**src/rtl/fp_mul_pipe_hs_if.sv**
```systemverilog
// Handshake and data bundle for the pipelined FP multiplier.
// The issuing side uses master and the multiplier uses slave.
interface fp_mul_pipe_hs_if #(
  parameter int EXP_W = 5,
  parameter int MAN_W = 10,
  parameter int TAG_W = 4
);
  localparam int W = 1 + EXP_W + MAN_W;

  logic             in_valid;
  logic             in_ready;
  logic [W-1:0]     a;
  logic [W-1:0]     b;
  logic             rm;
  logic [TAG_W-1:0] in_tag;
  logic             out_valid;
  logic             out_ready;
  logic [W-1:0]     result;
  logic [TAG_W-1:0] out_tag;
  logic             overflow;
  logic             underflow;
  logic             invalid;

  modport master (
    output in_valid, a, b, rm, in_tag, out_ready,
    input  in_ready, out_valid, result, out_tag, overflow, underflow, invalid
  );

  modport slave (
    input  in_valid, a, b, rm, in_tag, out_ready,
    output in_ready, out_valid, result, out_tag, overflow, underflow, invalid
  );
endinterface

```
**src/rtl/fp_mul_pipe_hs.sv**
```systemverilog
// Three-stage IEEE-754-style multiplier with DAZ/FTZ, RNE/RTZ rounding and a
// global-stall valid/ready pipeline that carries a user tag with each operation.
module fp_mul_pipe_hs #(
  parameter int EXP_W = 5,
  parameter int MAN_W = 10,
  parameter int TAG_W = 4
) (
  input  logic              clk,
  input  logic              rst_n,
  fp_mul_pipe_hs_if.slave   bus
);
  localparam int W    = 1 + EXP_W + MAN_W;
  localparam int FW   = MAN_W + 1;
  localparam int PW   = 2 * FW;
  localparam int XW   = EXP_W + 2;
  localparam int BIAS = (1 << (EXP_W - 1)) - 1;
  localparam int EMAX = (1 << EXP_W) - 1;

  typedef enum logic [1:0] {K_NORM, K_ZERO, K_INF, K_NAN} kind_e;

  logic advance;
  logic v1_q, v2_q, v3_q;

  logic [EXP_W-1:0] ea, eb;
  logic [MAN_W-1:0] fa, fb;
  logic             a_nan, a_inf, a_zero, b_nan, b_inf, b_zero;
  kind_e            s1_kind_d, s1_kind_q;
  logic             s1_sign_d, s1_sign_q;
  logic [XW-1:0]    s1_exp_d, s1_exp_q;
  logic [FW-1:0]    s1_ma_q, s1_mb_q;
  logic             s1_rm_q;
  logic [TAG_W-1:0] s1_tag_q;

  kind_e            s2_kind_q;
  logic             s2_sign_q;
  logic [XW-1:0]    s2_exp_q;
  logic [PW-1:0]    s2_prod_d, s2_prod_q;
  logic             s2_rm_q;
  logic [TAG_W-1:0] s2_tag_q;

  logic             hi, guard, sticky, round_up;
  logic [MAN_W-1:0] mant_n;
  logic [MAN_W:0]   mant_r;
  logic [XW-1:0]    exp_n, exp_r;
  logic [W-1:0]     res_d, res_q;
  logic [TAG_W-1:0] tag_d, tag_q;
  logic             ovf_d, ovf_q, udf_d, udf_q, inv_d, inv_q;

  assign advance      = !v3_q || bus.out_ready;
  assign bus.in_ready = advance;

  // Classification; subnormal inputs count as zero.
  always_comb begin
    ea        = bus.a[W-2:MAN_W];
    eb        = bus.b[W-2:MAN_W];
    fa        = bus.a[MAN_W-1:0];
    fb        = bus.b[MAN_W-1:0];
    a_nan     = (&ea) && (|fa);
    a_inf     = (&ea) && !(|fa);
    a_zero    = !(|ea);
    b_nan     = (&eb) && (|fb);
    b_inf     = (&eb) && !(|fb);
    b_zero    = !(|eb);
    s1_sign_d = bus.a[W-1] ^ bus.b[W-1];
    s1_exp_d  = XW'(ea) + XW'(eb) - XW'(BIAS);
    s1_kind_d = K_NORM;
    if (a_nan || b_nan || (a_inf && b_zero) || (b_inf && a_zero))
      s1_kind_d = K_NAN;
    else if (a_inf || b_inf)
      s1_kind_d = K_INF;
    else if (a_zero || b_zero)
      s1_kind_d = K_ZERO;
  end

  assign s2_prod_d = PW'(s1_ma_q) * PW'(s1_mb_q);

  // Product lies in [1,4): at most a one-bit right shift normalises it.
  always_comb begin
    hi       = s2_prod_q[PW-1];
    mant_n   = hi ? s2_prod_q[PW-2 -: MAN_W] : s2_prod_q[PW-3 -: MAN_W];
    guard    = hi ? s2_prod_q[MAN_W] : s2_prod_q[MAN_W-1];
    sticky   = hi ? (|s2_prod_q[MAN_W-1:0]) : (|s2_prod_q[MAN_W-2:0]);
    exp_n    = s2_exp_q + XW'(hi);
    round_up = !s2_rm_q && guard && (sticky || mant_n[0]);
    mant_r   = {1'b0, mant_n} + (MAN_W+1)'(round_up);
    exp_r    = exp_n + XW'(mant_r[MAN_W]);
    res_d    = '0;
    tag_d    = '0;
    ovf_d    = 1'b0;
    udf_d    = 1'b0;
    inv_d    = 1'b0;
    if (v2_q) begin
      tag_d = s2_tag_q;
      case (s2_kind_q)
        K_NAN: begin
          res_d = {1'b0, {EXP_W{1'b1}}, 1'b1, {(MAN_W-1){1'b0}}};
          inv_d = 1'b1;
        end
        K_INF:  res_d = {s2_sign_q, {EXP_W{1'b1}}, {MAN_W{1'b0}}};
        K_ZERO: res_d = {s2_sign_q, {(W-1){1'b0}}};
        default: begin
          if (!exp_r[XW-1] && (exp_r >= XW'(EMAX))) begin
            ovf_d = 1'b1;
            res_d = s2_rm_q ? {s2_sign_q, EXP_W'(EMAX - 1), {MAN_W{1'b1}}}
                            : {s2_sign_q, {EXP_W{1'b1}}, {MAN_W{1'b0}}};
          end else if (exp_r[XW-1] || (exp_r == '0)) begin
            udf_d = 1'b1;
            res_d = {s2_sign_q, {(W-1){1'b0}}};
          end else begin
            res_d = {s2_sign_q, exp_r[EXP_W-1:0], mant_r[MAN_W-1:0]};
          end
        end
      endcase
    end
  end

  always_ff @(posedge clk) begin
    if (!rst_n) begin
      v1_q      <= 1'b0;
      v2_q      <= 1'b0;
      v3_q      <= 1'b0;
      s1_kind_q <= K_NORM;
      s1_sign_q <= 1'b0;
      s1_exp_q  <= '0;
      s1_ma_q   <= '0;
      s1_mb_q   <= '0;
      s1_rm_q   <= 1'b0;
      s1_tag_q  <= '0;
      s2_kind_q <= K_NORM;
      s2_sign_q <= 1'b0;
      s2_exp_q  <= '0;
      s2_prod_q <= '0;
      s2_rm_q   <= 1'b0;
      s2_tag_q  <= '0;
      res_q     <= '0;
      tag_q     <= '0;
      ovf_q     <= 1'b0;
      udf_q     <= 1'b0;
      inv_q     <= 1'b0;
    end else if (advance) begin
      v1_q      <= bus.in_valid;
      v2_q      <= v1_q;
      v3_q      <= v2_q;
      s1_kind_q <= s1_kind_d;
      s1_sign_q <= s1_sign_d;
      s1_exp_q  <= s1_exp_d;
      s1_ma_q   <= {1'b1, fa};
      s1_mb_q   <= {1'b1, fb};
      s1_rm_q   <= bus.rm;
      s1_tag_q  <= bus.in_tag;
      s2_kind_q <= s1_kind_q;
      s2_sign_q <= s1_sign_q;
      s2_exp_q  <= s1_exp_q;
      s2_prod_q <= s2_prod_d;
      s2_rm_q   <= s1_rm_q;
      s2_tag_q  <= s1_tag_q;
      res_q     <= res_d;
      tag_q     <= tag_d;
      ovf_q     <= ovf_d;
      udf_q     <= udf_d;
      inv_q     <= inv_d;
    end
  end

  assign bus.out_valid = v3_q;
  assign bus.result    = res_q;
  assign bus.out_tag   = tag_q;
  assign bus.overflow  = ovf_q;
  assign bus.underflow = udf_q;
  assign bus.invalid   = inv_q;
endmodule

```
**src/flat_wrapper.sv**
```systemverilog
// flat-port wrapper written by rule: the top's interface ports become plain ports
module fp_mul_pipe_hs_flat 
#(
  parameter int EXP_W = 5,
  parameter int MAN_W = 10,
  parameter int TAG_W = 4
)
  (clk, rst_n, bus_in_valid, bus_a, bus_b, bus_rm, bus_in_tag, bus_out_ready, bus_in_ready, bus_out_valid, bus_result, bus_out_tag, bus_overflow, bus_underflow, bus_invalid);
  fp_mul_pipe_hs_if #(.EXP_W(EXP_W), .MAN_W(MAN_W), .TAG_W(TAG_W)) bus_i ();
  input  logic clk;
  input  logic rst_n;
  input wire logic [$bits(bus_i.in_valid)-1:0] bus_in_valid;
  input wire logic [$bits(bus_i.a)-1:0] bus_a;
  input wire logic [$bits(bus_i.b)-1:0] bus_b;
  input wire logic [$bits(bus_i.rm)-1:0] bus_rm;
  input wire logic [$bits(bus_i.in_tag)-1:0] bus_in_tag;
  input wire logic [$bits(bus_i.out_ready)-1:0] bus_out_ready;
  output wire logic [$bits(bus_i.in_ready)-1:0] bus_in_ready;
  output wire logic [$bits(bus_i.out_valid)-1:0] bus_out_valid;
  output wire logic [$bits(bus_i.result)-1:0] bus_result;
  output wire logic [$bits(bus_i.out_tag)-1:0] bus_out_tag;
  output wire logic [$bits(bus_i.overflow)-1:0] bus_overflow;
  output wire logic [$bits(bus_i.underflow)-1:0] bus_underflow;
  output wire logic [$bits(bus_i.invalid)-1:0] bus_invalid;
  assign bus_i.in_valid = bus_in_valid;
  assign bus_i.a = bus_a;
  assign bus_i.b = bus_b;
  assign bus_i.rm = bus_rm;
  assign bus_i.in_tag = bus_in_tag;
  assign bus_i.out_ready = bus_out_ready;
  assign bus_in_ready = bus_i.in_ready;
  assign bus_out_valid = bus_i.out_valid;
  assign bus_result = bus_i.result;
  assign bus_out_tag = bus_i.out_tag;
  assign bus_overflow = bus_i.overflow;
  assign bus_underflow = bus_i.underflow;
  assign bus_invalid = bus_i.invalid;
  fp_mul_pipe_hs #(.EXP_W(EXP_W), .MAN_W(MAN_W), .TAG_W(TAG_W)) u_core (.clk(clk), .rst_n(rst_n), .bus(bus_i));
endmodule
```
**config.mk**
```make
export PLATFORM = ihp-sg13g2
export DESIGN_NAME = fp_mul_pipe_hs_flat
export DESIGN_NICKNAME = d
export VERILOG_FILES = /design/src/rtl/fp_mul_pipe_hs_if.sv /design/src/rtl/fp_mul_pipe_hs.sv /design/src/flat_wrapper.sv
export SDC_FILE = /design/constraint.sdc
export NUM_CORES = 1
export LEC_CHECK = 0
export BUFFER_PORTS_ARGS = -buffer_cell sg13g2_buf_2
export CAP_MARGIN = 20
export CORE_ASPECT_RATIO = 0.5
export CORE_MARGIN = 25
export CORE_UTILIZATION = 25
export CTS_CLUSTER_SIZE = 8
export DETAILED_ROUTE_END_ITERATION = 10
export SKIP_CTS_REPAIR_TIMING = 1
export SYNTH_ARGS = -nofsm -noshare
export SYNTH_HDL_FRONTEND = slang
export SYNTH_SLANG_ARGS = --single-unit
```
**constraint.sdc**
```tcl
create_clock -name clk -period 3.4 [get_ports clk]
set_input_delay 0.68 -clock clk [delete_from_list [all_inputs] [get_ports clk]]
set_output_delay 0.68 -clock clk [all_outputs]
set_load 0.02 [all_outputs]
```
[Yosys cells after proc, flatten, opt, wreduce, memory -nomap -nowiden]
Index checks and enable logic that the tools add are counted.
Widths: inputs -> output; s select.
Word-level totals
  word-level logic and storage cells: 87
  latch bits: 0
  bits in writable memories: 0
  register bits: 100
  bits in read-only memories: 0
  input port bits: 41
  output and inout port bits: 25
  memories kept: 0
Cells by class
  divide/modulo/power cells: 0
  multiplexer cells: 21
  reduce and logical (&&, ||, !) cells: 34
  equality and inequality tests: 3
  magnitude comparators: 1
  bitwise logic cells: 1
  add/sub/neg operators: 5
  $mul: 1
  shifts and indexed selects: 0
Operators by type and width (number)
  $pmux 16 s3: 1
  $mux 15: 2
  $reduce_or 10->1: 3
  $mul 11x11->22: 1
  $mux 16: 1
  $add 7x1->7: 2
  $mux 1: 12
  $add 10x1->11: 1
  $mux 11: 1
  $mux 10: 1
  $reduce_and 5->1: 2
  $reduce_or 5->1: 2
  $logic_and 1x1->1: 9
  $reduce_or 9->1: 1
  $logic_or 1x1->1: 8
  $ge 7x5->1 const B: 1
  $logic_not 1->1: 7
  $logic_not 7->1: 1
  $sub 7x4->7 const B: 1
  $add 5x5->6: 1
  $eq 2x2->1 const B: 2
  $mux 2: 2
  $mux 4: 1
  $reduce_or 3->1: 1
  other kinds (2): 2

[Depth between registers and ports, before layout]
Gate-level depths: netlist of the first run.
  depth after elaboration: 12
  depth in mapped cells: 25
  mapped depth without buffers: 18

[Worst setup path after synthesis of the first run]
Ideal clock, no wire load.
  kind: register -> register
  start point: reg u_core.s1_mb_q[3]
  end point: reg u_core.s2_prod_q[19]
  stages on the path, launching flop included: 26
  data required time: 3274 ps
  arrival time: 2580 ps
  slack: 694 ps
  period minus slack after synthesis: 2706 ps
  path through: dfrbpq_1 > buf_16 > buf_16 > buf_8 > nor2_1 > a21o_1 > a221oi_1 > buf_1 > a21o_1 > nand4_1 > mux2_1 > and2_1 > a221oi_1 > buf_1 > or2_1 > buf_4 > mux2_1 > nor4_1 > a21o_1 > buf_2 > nor3_1 > nand2_2 > nand2_2 > o21ai_1 > a21oi_2 > nor3_2
On the way
  cells in the longest elaborated chain, start to end: 1
Ends and longest elaborated chain
  from (decl): RTL line fp_mul_pipe_hs.sv:30  | logic [FW-1:0] s1_ma_q, s1_mb_q;
  from (signal assigned): RTL line fp_mul_pipe_hs.sv:148  | s1_mb_q <= {1'b1, fb};
  $mul 11x11->22: RTL line fp_mul_pipe_hs.sv:75  | assign s2_prod_d = PW'(s1_ma_q) * PW'(s1_mb_q);
  to (signal assigned): RTL line fp_mul_pipe_hs.sv:154  | s2_prod_q <= s2_prod_d;
  to (decl): RTL line fp_mul_pipe_hs.sv:37  | logic [PW-1:0] s2_prod_d, s2_prod_q;
Every way passes these cells.
A chain may end at the register's enable or synchronous reset.

[Worst setup path in the final report of the first run]
  start point: reg u_core.s1_ma_q[2]
  end point: reg u_core.s2_prod_q[20]
On the way
  cells in the longest elaborated chain, start to end: 1
Ends and longest elaborated chain
  from (decl): RTL line fp_mul_pipe_hs.sv:30
  from (signal assigned): RTL line fp_mul_pipe_hs.sv:147  | s1_ma_q <= {1'b1, fa};
  $mul 11x11->22: RTL line fp_mul_pipe_hs.sv:75
Every way passes these cells.

==> results of run 1 <==
-- layout make-up --
class | instances | area share [%]
Sequential cell | 99 | 21.62
Multi-Input combinational cell | 1398 | 61.52
Tie cell | 99 | 3.203
Clock buffer | 17 | 3.438
Inverter | 44 | 1.076
Timing Repair Buffer | 249 | 8.825
Clock inverter | 13 | 0.3155
-- path summary, 6_finish.rpt --
path / endpoint / cells after the start / slack (ps)
worst max-delay path: u_core.s2_prod_q[20] / 19 / 220
worst min-delay path: u_core.s2_exp_q[5] / 2 / 290
worst max register to register: u_core.s2_prod_q[20] / 19 / 220
worst min register to register: u_core.s2_exp_q[5] / 2 / 290
-- routing by layer --
metal   share of wire (%)  wire length [microns]  up-vias
Metal1                  -                      -     6091
Metal3                 42                  18050      181
Metal5              0.080                     34        -
Metal4                2.1                    914        2
Metal2                 55                  23630     5028
-- synth_stat cells (all sizes together) --
| cell | n | share of area, % |
|---|---|---|
| nand2 | 316 | 11 |
| buf | 206 | 12 |
| nor2 | 171 | 5.9 |
| xnor2 | 147 | 10 |
| a21oi | 140 | 6.0 |
| o21ai | 140 | 5.9 |
| dfrbpq | 99 | 23 |
| xor2 | 55 | 3.7 |
| a22oi | 53 | 2.7 |
| inv | 44 | 1.1 |
| and2 | 41 | 1.7 |
| nor3 | 38 | 1.7 |
| nand3 | 36 | 1.5 |
| nor2b | 35 | 1.5 |
| or2 | 35 | 1.5 |
| a21o | 31 | 1.8 |
| nand2b | 30 | 1.3 |
| nand4 | 29 | 1.5 |
| a221oi | 26 | 1.8 |
| mux2 | 19 | 1.6 |
| nor4 | 17 | 0.92 |
| and3 | 14 | 0.83 |
| nand3b | 9 | 0.53 |
| and4 | 8 | 0.54 |
| or3 | 7 | 0.42 |
| or4 | 1 | 0.068 |
| tiehi | 1 | 0.034 |
-- sequential cells by signal, indices dropped and copies added, names as in the netlist, 2 cells and up --
signal / cells
u_core.s1_kind_q: 2
u_core.s2_prod_q: 22
u_core.s1_tag_q: 4
u_core.s2_kind_q: 2
u_core.bus.result: 16
u_core.s1_ma_q: 10
u_core.s2_tag_q: 4
u_core.bus.out_tag: 4
u_core.s1_mb_q: 11
u_core.s2_exp_q: 7
u_core.s1_exp_q: 7
-- cells by family (layout without fill, tap and decap cells) --
group | after synthesis | count (layout) | synth area share [%]
buf+inv | 250 | 323 | 12.77
simple gates | 787 | 787 | 30.89
flops | 99 | 99 | 22.69
xor+xnor | 202 | 202 | 13.72
compound gates | 390 | 390 | 18.28
other cells | 1 | 99 | 0.03396
mux | 19 | 19 | 1.613
-- worst max-delay path, delay by kind of cell, from the launching register on --
kind,cells,cell delay [ps]
AO/OA/AOI/OAI,3,240
XOR/XNOR,3,610
buffers and inverters,1,210
flip-flops,1,270
multiplexers,2,380
AND/OR/NAND/NOR,10,1350
-- per-stage QoR --
step | cell area, sq um | setup TNS, ps | util [%]
after floorplan | 22090 | 0 | -
after global placement | 21330 | 0 | 25.31
after detailed placement | 21330 | 0 | 25.31
after CTS | 22170 | 0 | 26.31
after global routing | 22430 | -46.73 | 26.62
final | 22430 | 0 | 26.62
-- where the power goes --
| part | switching (mW) | internal [mW] | total (mW) |
|---|---|---|---|
| Sequential | 0.0560 | 1.67 | 1.73 |
| Combinational | 0.533 | 0.376 | 0.909 |
| Clock | 0.397 | 0.734 | 1.13 |
==> impl_metrics.csv, run 1 <==
group,metric,value,unit
critical_path,cp.required,3500,ps
floorplanning,initial_core_util,25.37,%
grt,grt.overflow.total,0,
critical_path,path_class,"flip-flop to flip-flop",
grt,grt_util_metal2,11.29,%
grt,grt.busiest_layer,"Metal2",
route,remaining_drc_errors,0,
critical_path,critical_path_arrival,3280,ps
grt,grt_usage,4.483,%
synthesis,summed_instance_area_of_the_synthesized_netlist,21380,sq um
cells_and_area,layout_common_cells,"sg13g2_nand2_1 (300), sg13g2_nor2_1 (168), sg13g2_buf_1 (165)",
floorplanning,io_pins,66,
sta,setup_viol_count_final,0,
status,status,"finished, violations left",
sta,maxSlewHeadroom,86.40,%
clock_tree,cts_sinks,99,
grt,global_route.usage.metal4,0.01775,%
synthesis,synthesis.yosys.warnings,1,
critical_path,endpoint_kind,"flip-flop",
cells_and_area,final_common_cell,"sg13g2_nand2_1",
floorplanning,fp.dieArea,119000,sq um
cells_and_area,share_of_layout_cells_above_drive_strength_1,6.826,%
critical_path,regToRegStartpoint,"u_core.s1_ma_q[2]",
route,iter_0_drt_violations,494,
hold_path,worst_hold_startpoint,"u_core.s2_exp_q[5]",
cells_and_area,fillers,5902,
synthesis,yosys_reg_bits,99,
grt,grt_pass1_vias,11007,
power,p_leak,3932,nW
placement,placed_cells_incl_taps,1858,
cells_and_area,finish.net_count,1949,
floorplanning,chipWidth,463.5,microns
sta,worst_pin_slew,341.1,ps
sta,layout_min_cycle_time,3183,ps
sta,maxClockFrequency,0.3142,GHz
route,wl_per_cell,22.22,microns
floorplanning,placement_rows,54,
grt,grt_max_degree,17,
route,detail_route.first_pass.iterations,5,
cells_and_area,filler_free_cell_count_of_the_finished_design,1919,
clock_tree,cts_tree,"done",
synthesis,cell_count_after_synthesis,1748,
clock_tree,h-tree-depth,4,
critical_path,critical-path-max-stage-delay,270,ps
critical_path,path_cells,"buf_1, and2_1, a22oi_1, nor2_2, xor2_1, mux2_1, mux2_1, nand4_1, xor2_1, xor2_1, or3_1, nand2_2, or2_1, nor3_1, nor4_2, o21ai_1, o21ai_1, nor4_1, or3_1",
power,design_power_total,3.774,mW
hold_path,min_path_type,"flip-flop to flip-flop",
synthesis,synth.avg_cell_area,12.23,sq um
cells_and_area,antenna_cells_inserted,0,
sta,drv_slew,0,
clock_tree,cts_inserted_buffers,17,
sta,pins_over_their_fanout_limit,1,
cells_and_area,seqCellArea,4850,sq um
route,ant_nets,0,
floorplanning,core-area,84260,sq um
floorplanning,die_h,256.8,microns
power,power.ir.vdd_worst,3799,uV
grt,global_route_wire_length_before_repair,66870,microns
sta,final_min_period_over_clock_period,93.62,%
sta,clock-skew-final,6.609,ps
floorplanning,well_tap_count,0,
critical_path,critPathMostFrequentCell,"sg13g2_xor2_1",
critical_path,cp_slowest_cell,"sg13g2_dfrbpq_1",
placement,place_congestion,0.4755,
cells_and_area,flow.area_growth_from_synthesis,4.940,%
cells_and_area,multi_input_comb_area,13800,sq um
clock_tree,cts_max_path_buffers,2,
route,detail_route.wirelength,42630,microns
route,post_drt_via_cell_ratio,5.890,
route,detailroute.via_count,11302,
synthesis,synth_sequential_area_ratio,22.69,%
sta,hold_slack,289.7,ps
status,violations,"fanout limit",
flow_run,max_cap_violations,0,
grt,grt_antenna_before_repair,0,
sta,setup_ws,216.9,ps
critical_path,critPathMaxFanout,8,
critical_path,critPathLaunch,"u_core.s1_ma_q[2]",
power,pwr_density_cell,168.2,nW/um^2
grt,gr-usage-metal3,7.074,%
sta,hold_viol_final,0,
clock_tree,cts-root-buf,"sg13g2_buf_16",
critical_path,timing.critical_path.from_type,"flip-flop",
clock_tree,clkTransAtPathRegs,30,ps
placement,dp.final_hpwl,35120,microns
placement,dpl_worst_slack,213.7,ps
synthesis,synth_cell_types,38,
placement,numPortBuffers,65,
clock_tree,clock_latency,220,ps
Note: power is estimated with default switching activity, not from simulation.
==> inputs of run 2 (changes only) <==
--- a/config.mk
+++ b/config.mk
@@ -9,7 +9,7 @@
 export CAP_MARGIN = 20
 export CORE_ASPECT_RATIO = 0.5
 export CORE_MARGIN = 25
-export CORE_UTILIZATION = 25
+export CORE_UTILIZATION = 37
 export CTS_CLUSTER_SIZE = 8
 export DETAILED_ROUTE_END_ITERATION = 10
 export SKIP_CTS_REPAIR_TIMING = 1
==> constraint.sdc (replaced) <==
create_clock -name clk -period 3.2 [get_ports clk]
set_input_delay 0.64 -clock clk [delete_from_list [all_inputs] [get_ports clk]]
set_output_delay 0.64 -clock clk [all_outputs]
set_load 0.02 [all_outputs]
==> impl_metrics.csv, run 2 (synthesis gave the netlist of run 1 again) <==
group,metric,value,unit
sta,rsz_0062_raised_after_global_routing,"true",
cells_and_area,seqCellArea,4859,sq um
route,iter_0_drt_violations,522,
floorplanning,placement_rows,44,
cells_and_area,utilization,40.72,%
floorplanning,initial_core_util,37.87,%
floorplanning,fp.dieArea,85770,sq um
route,ant_nets,0,
sta,final_min_period_over_clock_period,94.60,%
cells_and_area,largest_reg_flops,22,
cells_and_area,final_common_cell,"sg13g2_nand2_1",
placement,place_congestion,0.4683,
clock_tree,cts-root-buf,"sg13g2_buf_16",
critical_path,rr_worst_depth,21,
grt,global_route_wire_length_before_repair,67090,microns
clock_tree,clkTransAtPathRegs,30,ps
route,remaining_drc_errors,0,
cells_and_area,largest-register,"u_core.s2_prod_q",
sta,drv_slew,0,
status,violations,"fanout limit",
critical_path,reg2reg_to,"u_core.s2_prod_q[15]",
power,power.ir.vdd_worst,4719,uV
cells_and_area,finish.net_count,2006,
cells_and_area,finalInstanceArea,22980,sq um
hold_path,worst_hold_startpoint,"u_core.s1_tag_q[1]",
grt,grt_pass1_vias,11376,
grt,grt_max_degree,17,
sta,hold_viol_final,0,
placement,numPortBuffers,65,
critical_path,timing.critical_path.from_type,"flip-flop",
sta,maxClockFrequency,0.3303,GHz
clock_tree,cts_sinks,99,
cells_and_area,fillers,3719,
sta,clock-skew-final,8.520,ps
cells_and_area,multi_input_comb_area,13830,sq um
critical_path,critical_path_arrival,3120,ps
cells_and_area,antenna_cells_inserted,0,
critical_path,r2r_slack,170,ps
clock_tree,h-tree-depth,4,
sta,maxSlewHeadroom,82.67,%
route,detail_route.first_pass.iterations,4,
critical_path,critPathMaxFanout,8,
sta,setup_viol_count_final,0,
route,metal3_wirelength,19330,microns
placement,postPlaceCellArea,21600,sq um
clock_tree,cts_inserted_buffers,17,
grt,grt.overflow.total,0,
cells_and_area,flow.area_growth_from_synthesis,7.529,%
critical_path,cp.required,3290,ps
sta,worst_pin_slew,434.5,ps
route,wl_per_cell,21.44,microns
clock_tree,cts_tree,"done",
route,detailroute.wirelength.metal4,1126,microns
sta,hold_slack,293.9,ps
power,pwr_density_cell,177.7,nW/um^2
critical_path,endpoint_kind,"flip-flop",
placement,dp.final_hpwl,34310,microns
flow_run,max_cap_violations,0,
power,p_leak,2165,nW
route,detail_route.wirelength,42360,microns
hold_path,hold_path_depth,2,
power,design_power_total,4.085,mW
sta,layout_min_cycle_time,3027,ps
floorplanning,die_h,220.0,microns
floorplanning,core-area,56440,sq um
floorplanning,io_pins,66,
hold_path,timing.hold.worst_endpoint,"u_core.s1_tag_q[1]",
grt,grt_usage,6.274,%
grt,grt_antenna_before_repair,0,
route,post_drt_via_cell_ratio,5.834,
floorplanning,chipWidth,389.9,microns
critical_path,path_class,"flip-flop to flip-flop",
cells_and_area,share_of_layout_cells_above_drive_strength_1,8.704,%
route,detailroute.via_count,11527,
hold_path,min_path_type,"flip-flop to flip-flop",
cells_and_area,layout_common_cells,"sg13g2_nand2_1 (299), sg13g2_buf_1 (195), sg13g2_nor2_1 (166)",
critical_path,regToRegStartpoint,"u_core.s1_mb_q[3]",
status,status,"finished, violations left",
floorplanning,well_tap_count,0,
sta,totalNegativeSetupSlack,0,ps
clock_tree,clock_latency,230,ps
clock_tree,cts_max_path_buffers,2,
sta,pins_over_their_fanout_limit,1,
route,metal2Wirelength,21900,microns
-- run 2: worst max path at each step --
stage / end / slack [ps] / from / cells past startpoint
2_1_floorplan: u_core.s2_prod_q[19] / 490 / u_core.s1_mb_q[3] / 25
3_3_place_gp: u_core.s2_prod_q[19] / -20 / u_core.s1_ma_q[2] / 20
3_5_place_dp: u_core.s2_prod_q[19] / -50 / u_core.s1_mb_q[2] / 19
4_1_cts: u_core.s2_prod_q[19] / -100 / u_core.s1_mb_q[2] / 19
5_1_grt: u_core.s2_prod_q[18] / -50 / u_core.s1_mb_q[7] / 20
6_report: u_core.s2_prod_q[15] / 170 / u_core.s1_mb_q[3] / 21
-- run 2: layout make-up --
class | count | share of cell area [%]
flip-flops and latches | 99 | 21.14
clock inverters | 13 | 0.3079
tie cells | 99 | 3.126
multi-input cells | 1398 | 60.18
inverters | 44 | 1.050
clock buffers | 17 | 3.355
repair buffers | 306 | 10.84
-- run 2: critical path: stages, from the launching register on --
cell and delay [ps]:
sg13g2_dfrbpq_1 260, sg13g2_buf_2 160, sg13g2_buf_1 140, sg13g2_and2_1 130, sg13g2_a22oi_1 80, sg13g2_a21oi_2 90, sg13g2_xnor2_1 150, sg13g2_a21oi_1 150
sg13g2_o21ai_1 170, sg13g2_nand2_1 120, sg13g2_a221oi_1 210, sg13g2_inv_1 100, sg13g2_o21ai_1 140, sg13g2_nand3_1 140, sg13g2_a221oi_1 250, sg13g2_o21ai_1 120
sg13g2_buf_2 110, sg13g2_o21ai_1 50, sg13g2_nand3_1 110, sg13g2_xnor2_1 120, sg13g2_nor2_1 80, sg13g2_nor3_2 40
-- run 2: power by group --
part	total, mW	internal (mW)	switching [mW]
clock	1.21	0.779	0.432
combinational	1.04	0.447	0.589
sequential	1.84	1.78	0.0560
-- run 2: metal layers --
layer	part of all wire [%]	vias to the layer above	global-route usage [%]
Metal2	52	5123	14.74
Metal4	2.7	2	0.02472
Metal5	0.0071	-	0
Metal3	46	186	10.74
Metal1	-	6216	-
-- run 2: per-stage QoR --
stage	std cells	worst slack (ps)
floorplan	1846	493.5
global placement	1890	-17.37
detailed placement	1890	-45.14
CTS	1920	-100.6
global route	1976	-48.43
finish	1976	172.6
==> inputs of run 3 (changes only) <==
--- a/config.mk
+++ b/config.mk
@@ -12,6 +12,7 @@
 export CORE_UTILIZATION = 37
 export CTS_CLUSTER_SIZE = 8
 export DETAILED_ROUTE_END_ITERATION = 10
+export PLACE_DENSITY = 0.61
 export SKIP_CTS_REPAIR_TIMING = 1
 export SYNTH_ARGS = -nofsm -noshare
 export SYNTH_HDL_FRONTEND = slang
==> impl_metrics.csv, run 3 (synthesis gave the netlist of run 1 again) <==
group,metric,value,unit
status,status,"finished, violations left",
status,violations,"fanout limit",
placement,postPlaceCellArea,21670,sq um
grt,global_route_wire_length_before_repair,66360,microns
grt,grt_usage,6.234,%
sta,hold_slack,291.3,ps
power,switching_share,25.88,%
floorplanning,chipWidth,389.9,microns
sta,hold_viol_final,0,
clock_tree,clock_latency,230,ps
clock_tree,cts_tree,"done",
critical_path,rr_worst_depth,25,
sta,drv_slew,0,
placement,dp.final_hpwl,34520,microns
clock_tree,cts_max_path_buffers,2,
cells_and_area,largest_reg_flops,22,
power,power.net_switching,1.052,mW
cells_and_area,finalInstanceArea,23140,sq um
floorplanning,placement_rows,44,
critical_path,critPathLaunch,"u_core.s1_mb_q[6]",
sta,totalNegativeSetupSlack,0,ps
floorplanning,initial_core_util,37.87,%
power,logic_pwr_share,25.6,%
grt,grt.overflow.total,0,
cells_and_area,flow.area_growth_from_synthesis,8.234,%
floorplanning,fp.dieArea,85770,sq um
route,detailroute.wirelength.metal4,884,microns
route,ant_nets,0,
sta,pins_over_their_fanout_limit,1,
cells_and_area,final_common_cell,"sg13g2_nand2_1",
route,detail_route.first_pass.iterations,5,
floorplanning,die_h,220.0,microns
route,detail_route.wirelength,42570,microns
clock_tree,h-tree-depth,4,
sta,worst_pin_slew,484.3,ps
clock_tree,cts-root-buf,"sg13g2_buf_16",
critical_path,timing.critical_path.to,"u_core.s2_prod_q[20]",
hold_path,min_path_type,"flip-flop to flip-flop",
clock_tree,cts_inserted_buffers,17,
floorplanning,io_pins,66,
critical_path,path_class,"flip-flop to flip-flop",
cells_and_area,fillers,3730,
cells_and_area,layout_common_cells,"sg13g2_nand2_1 (297), sg13g2_buf_1 (202), sg13g2_nor2_1 (168)",
critical_path,endpoint_kind,"flip-flop",
placement,place_congestion,0.4663,
sta,maxClockFrequency,0.3373,GHz
route,highest_layer,"Metal5",
placement,numPortBuffers,65,
critical_path,r2r_slack,240,ps
grt,grt_antenna_before_repair,0,
critical_path,reg2reg_to,"u_core.s2_prod_q[20]",
floorplanning,core-area,56440,sq um
floorplanning,well_tap_count,0,
route,metal3_wirelength,19430,microns
sta,maxSlewHeadroom,80.68,%
power,power.share.clock,29.2,%
critical_path,critPathMaxFanout,8,
sta,setup_viol_count_final,0,
power,sequentialPowerShare,45.3,%
grt,grt_pass1_vias,11191,
critical_path,timing.critical_path.from_type,"flip-flop",
power,design_power_total,4.065,mW
cells_and_area,finish.net_count,2013,
cells_and_area,filler_free_cell_count_of_the_finished_design,1983,
route,wl_per_cell,21.47,microns
power,p_leak,2156,nW
critical_path,cp.required,3310,ps
sta,rsz_0062_raised_after_global_routing,"true",
route,iter_0_drt_violations,453,
route,detailroute.via_count,11505,
sta,clock-skew-final,15.57,ps
hold_path,hold_path_depth,2,
clock_tree,clkTransAtPathRegs,30,ps
sta,layout_min_cycle_time,2965,ps
flow_run,max_cap_violations,0,
cells_and_area,antenna_cells_inserted,0,
critical_path,regToRegStartpoint,"u_core.s1_mb_q[6]",
grt,grt_max_degree,17,
power,power.ir.vdd_worst,15340,uV
clock_tree,cts_sinks,99,
cells_and_area,largest-register,"u_core.s2_prod_q",
route,remaining_drc_errors,0,
critical_path,critical_path_arrival,3070,ps
route,metal2Wirelength,22180,microns
route,post_drt_via_cell_ratio,5.802,
placement,placed_cells_incl_taps,1889,
power,pwr_density_cell,175.7,nW/um^2
power,internal-power,3.011,mW
cells_and_area,share_of_layout_cells_above_drive_strength_1,9.128,%
sta,final_min_period_over_clock_period,92.65,%
==> run 3: stage by stage <==
stage	worst slack, ps	utilization (%)
2_1_floorplan	493.5	-
3_3_place_gp	71.43	38.39
3_5_place_dp	42.37	38.39
4_1_cts	71.78	39.88
5_1_grt	-35.30	40.99
6_report	235.4	40.99
==> run 3: final cells by class <==
class	count	area (sq um)	share of cell area, %
clock inverters	13	70.76	0.3059
clock buffers	17	771.1	3.333
repair buffers	313	2611	11.29
multi-input cells	1398	13850	59.85
tie cells	99	718.5	3.106
flip-flops and latches	99	4877	21.08
inverters	44	241.3	1.043
==> run 3: power by group through the flow <==
stage / logic (mW) / clock network, mW / registers, mW
2_1_floorplan: 0.871 / 0 / 1.81
3_3_place_gp: 0.949 / 0 / 1.85
4_1_cts: 0.962 / 1.21 / 1.84
3_5_place_dp: 0.958 / 0 / 1.85
6_report: 1.04 / 1.19 / 1.84
5_1_grt: 1.16 / 1.26 / 1.85
==> run 3: worst max-delay path: stages, from the launching register on <==
cell             delay [ps]
sg13g2_dfrbpq_2         230
sg13g2_buf_8            110
sg13g2_nand2_1          100
sg13g2_xnor2_1          120
sg13g2_xnor2_1          210
sg13g2_buf_1            110
sg13g2_buf_1             60
sg13g2_buf_1             60
sg13g2_buf_1             60
sg13g2_buf_1             70
sg13g2_buf_1             70
sg13g2_buf_1             60
sg13g2_buf_1             60
sg13g2_o21ai_1           80
sg13g2_nand2_1           80
sg13g2_o21ai_1           90
sg13g2_buf_2            110
sg13g2_xor2_1           160
sg13g2_or2_1            120
sg13g2_and2_1           120
sg13g2_nor3_1            50
sg13g2_or2_1            110
sg13g2_a221oi_1         180
sg13g2_o21ai_1          120
sg13g2_nor4_2           150
sg13g2_or3_1            110
==> run 3: layer usage <==
metal	up-vias	track usage, %
Metal5	-	0
Metal1	6228	-
Metal4	5	0
Metal2	5106	14.53
Metal3	166	10.78
==> run 3: worst min-delay path by stage <==
stage                            start  slack [ps]                 end
floorplan               u_core.s1_rm_q         270      u_core.s1_rm_q
global placement    u_core.s1_tag_q[1]         280  u_core.s2_tag_q[1]
detailed placement  u_core.s2_tag_q[1]         290  u_core.s2_tag_q[1]
CTS                 u_core.s1_tag_q[3]         280  u_core.s2_tag_q[3]
global route        u_core.s1_tag_q[3]         300  u_core.s1_tag_q[3]
finish              u_core.s1_tag_q[3]         290  u_core.s1_tag_q[3]
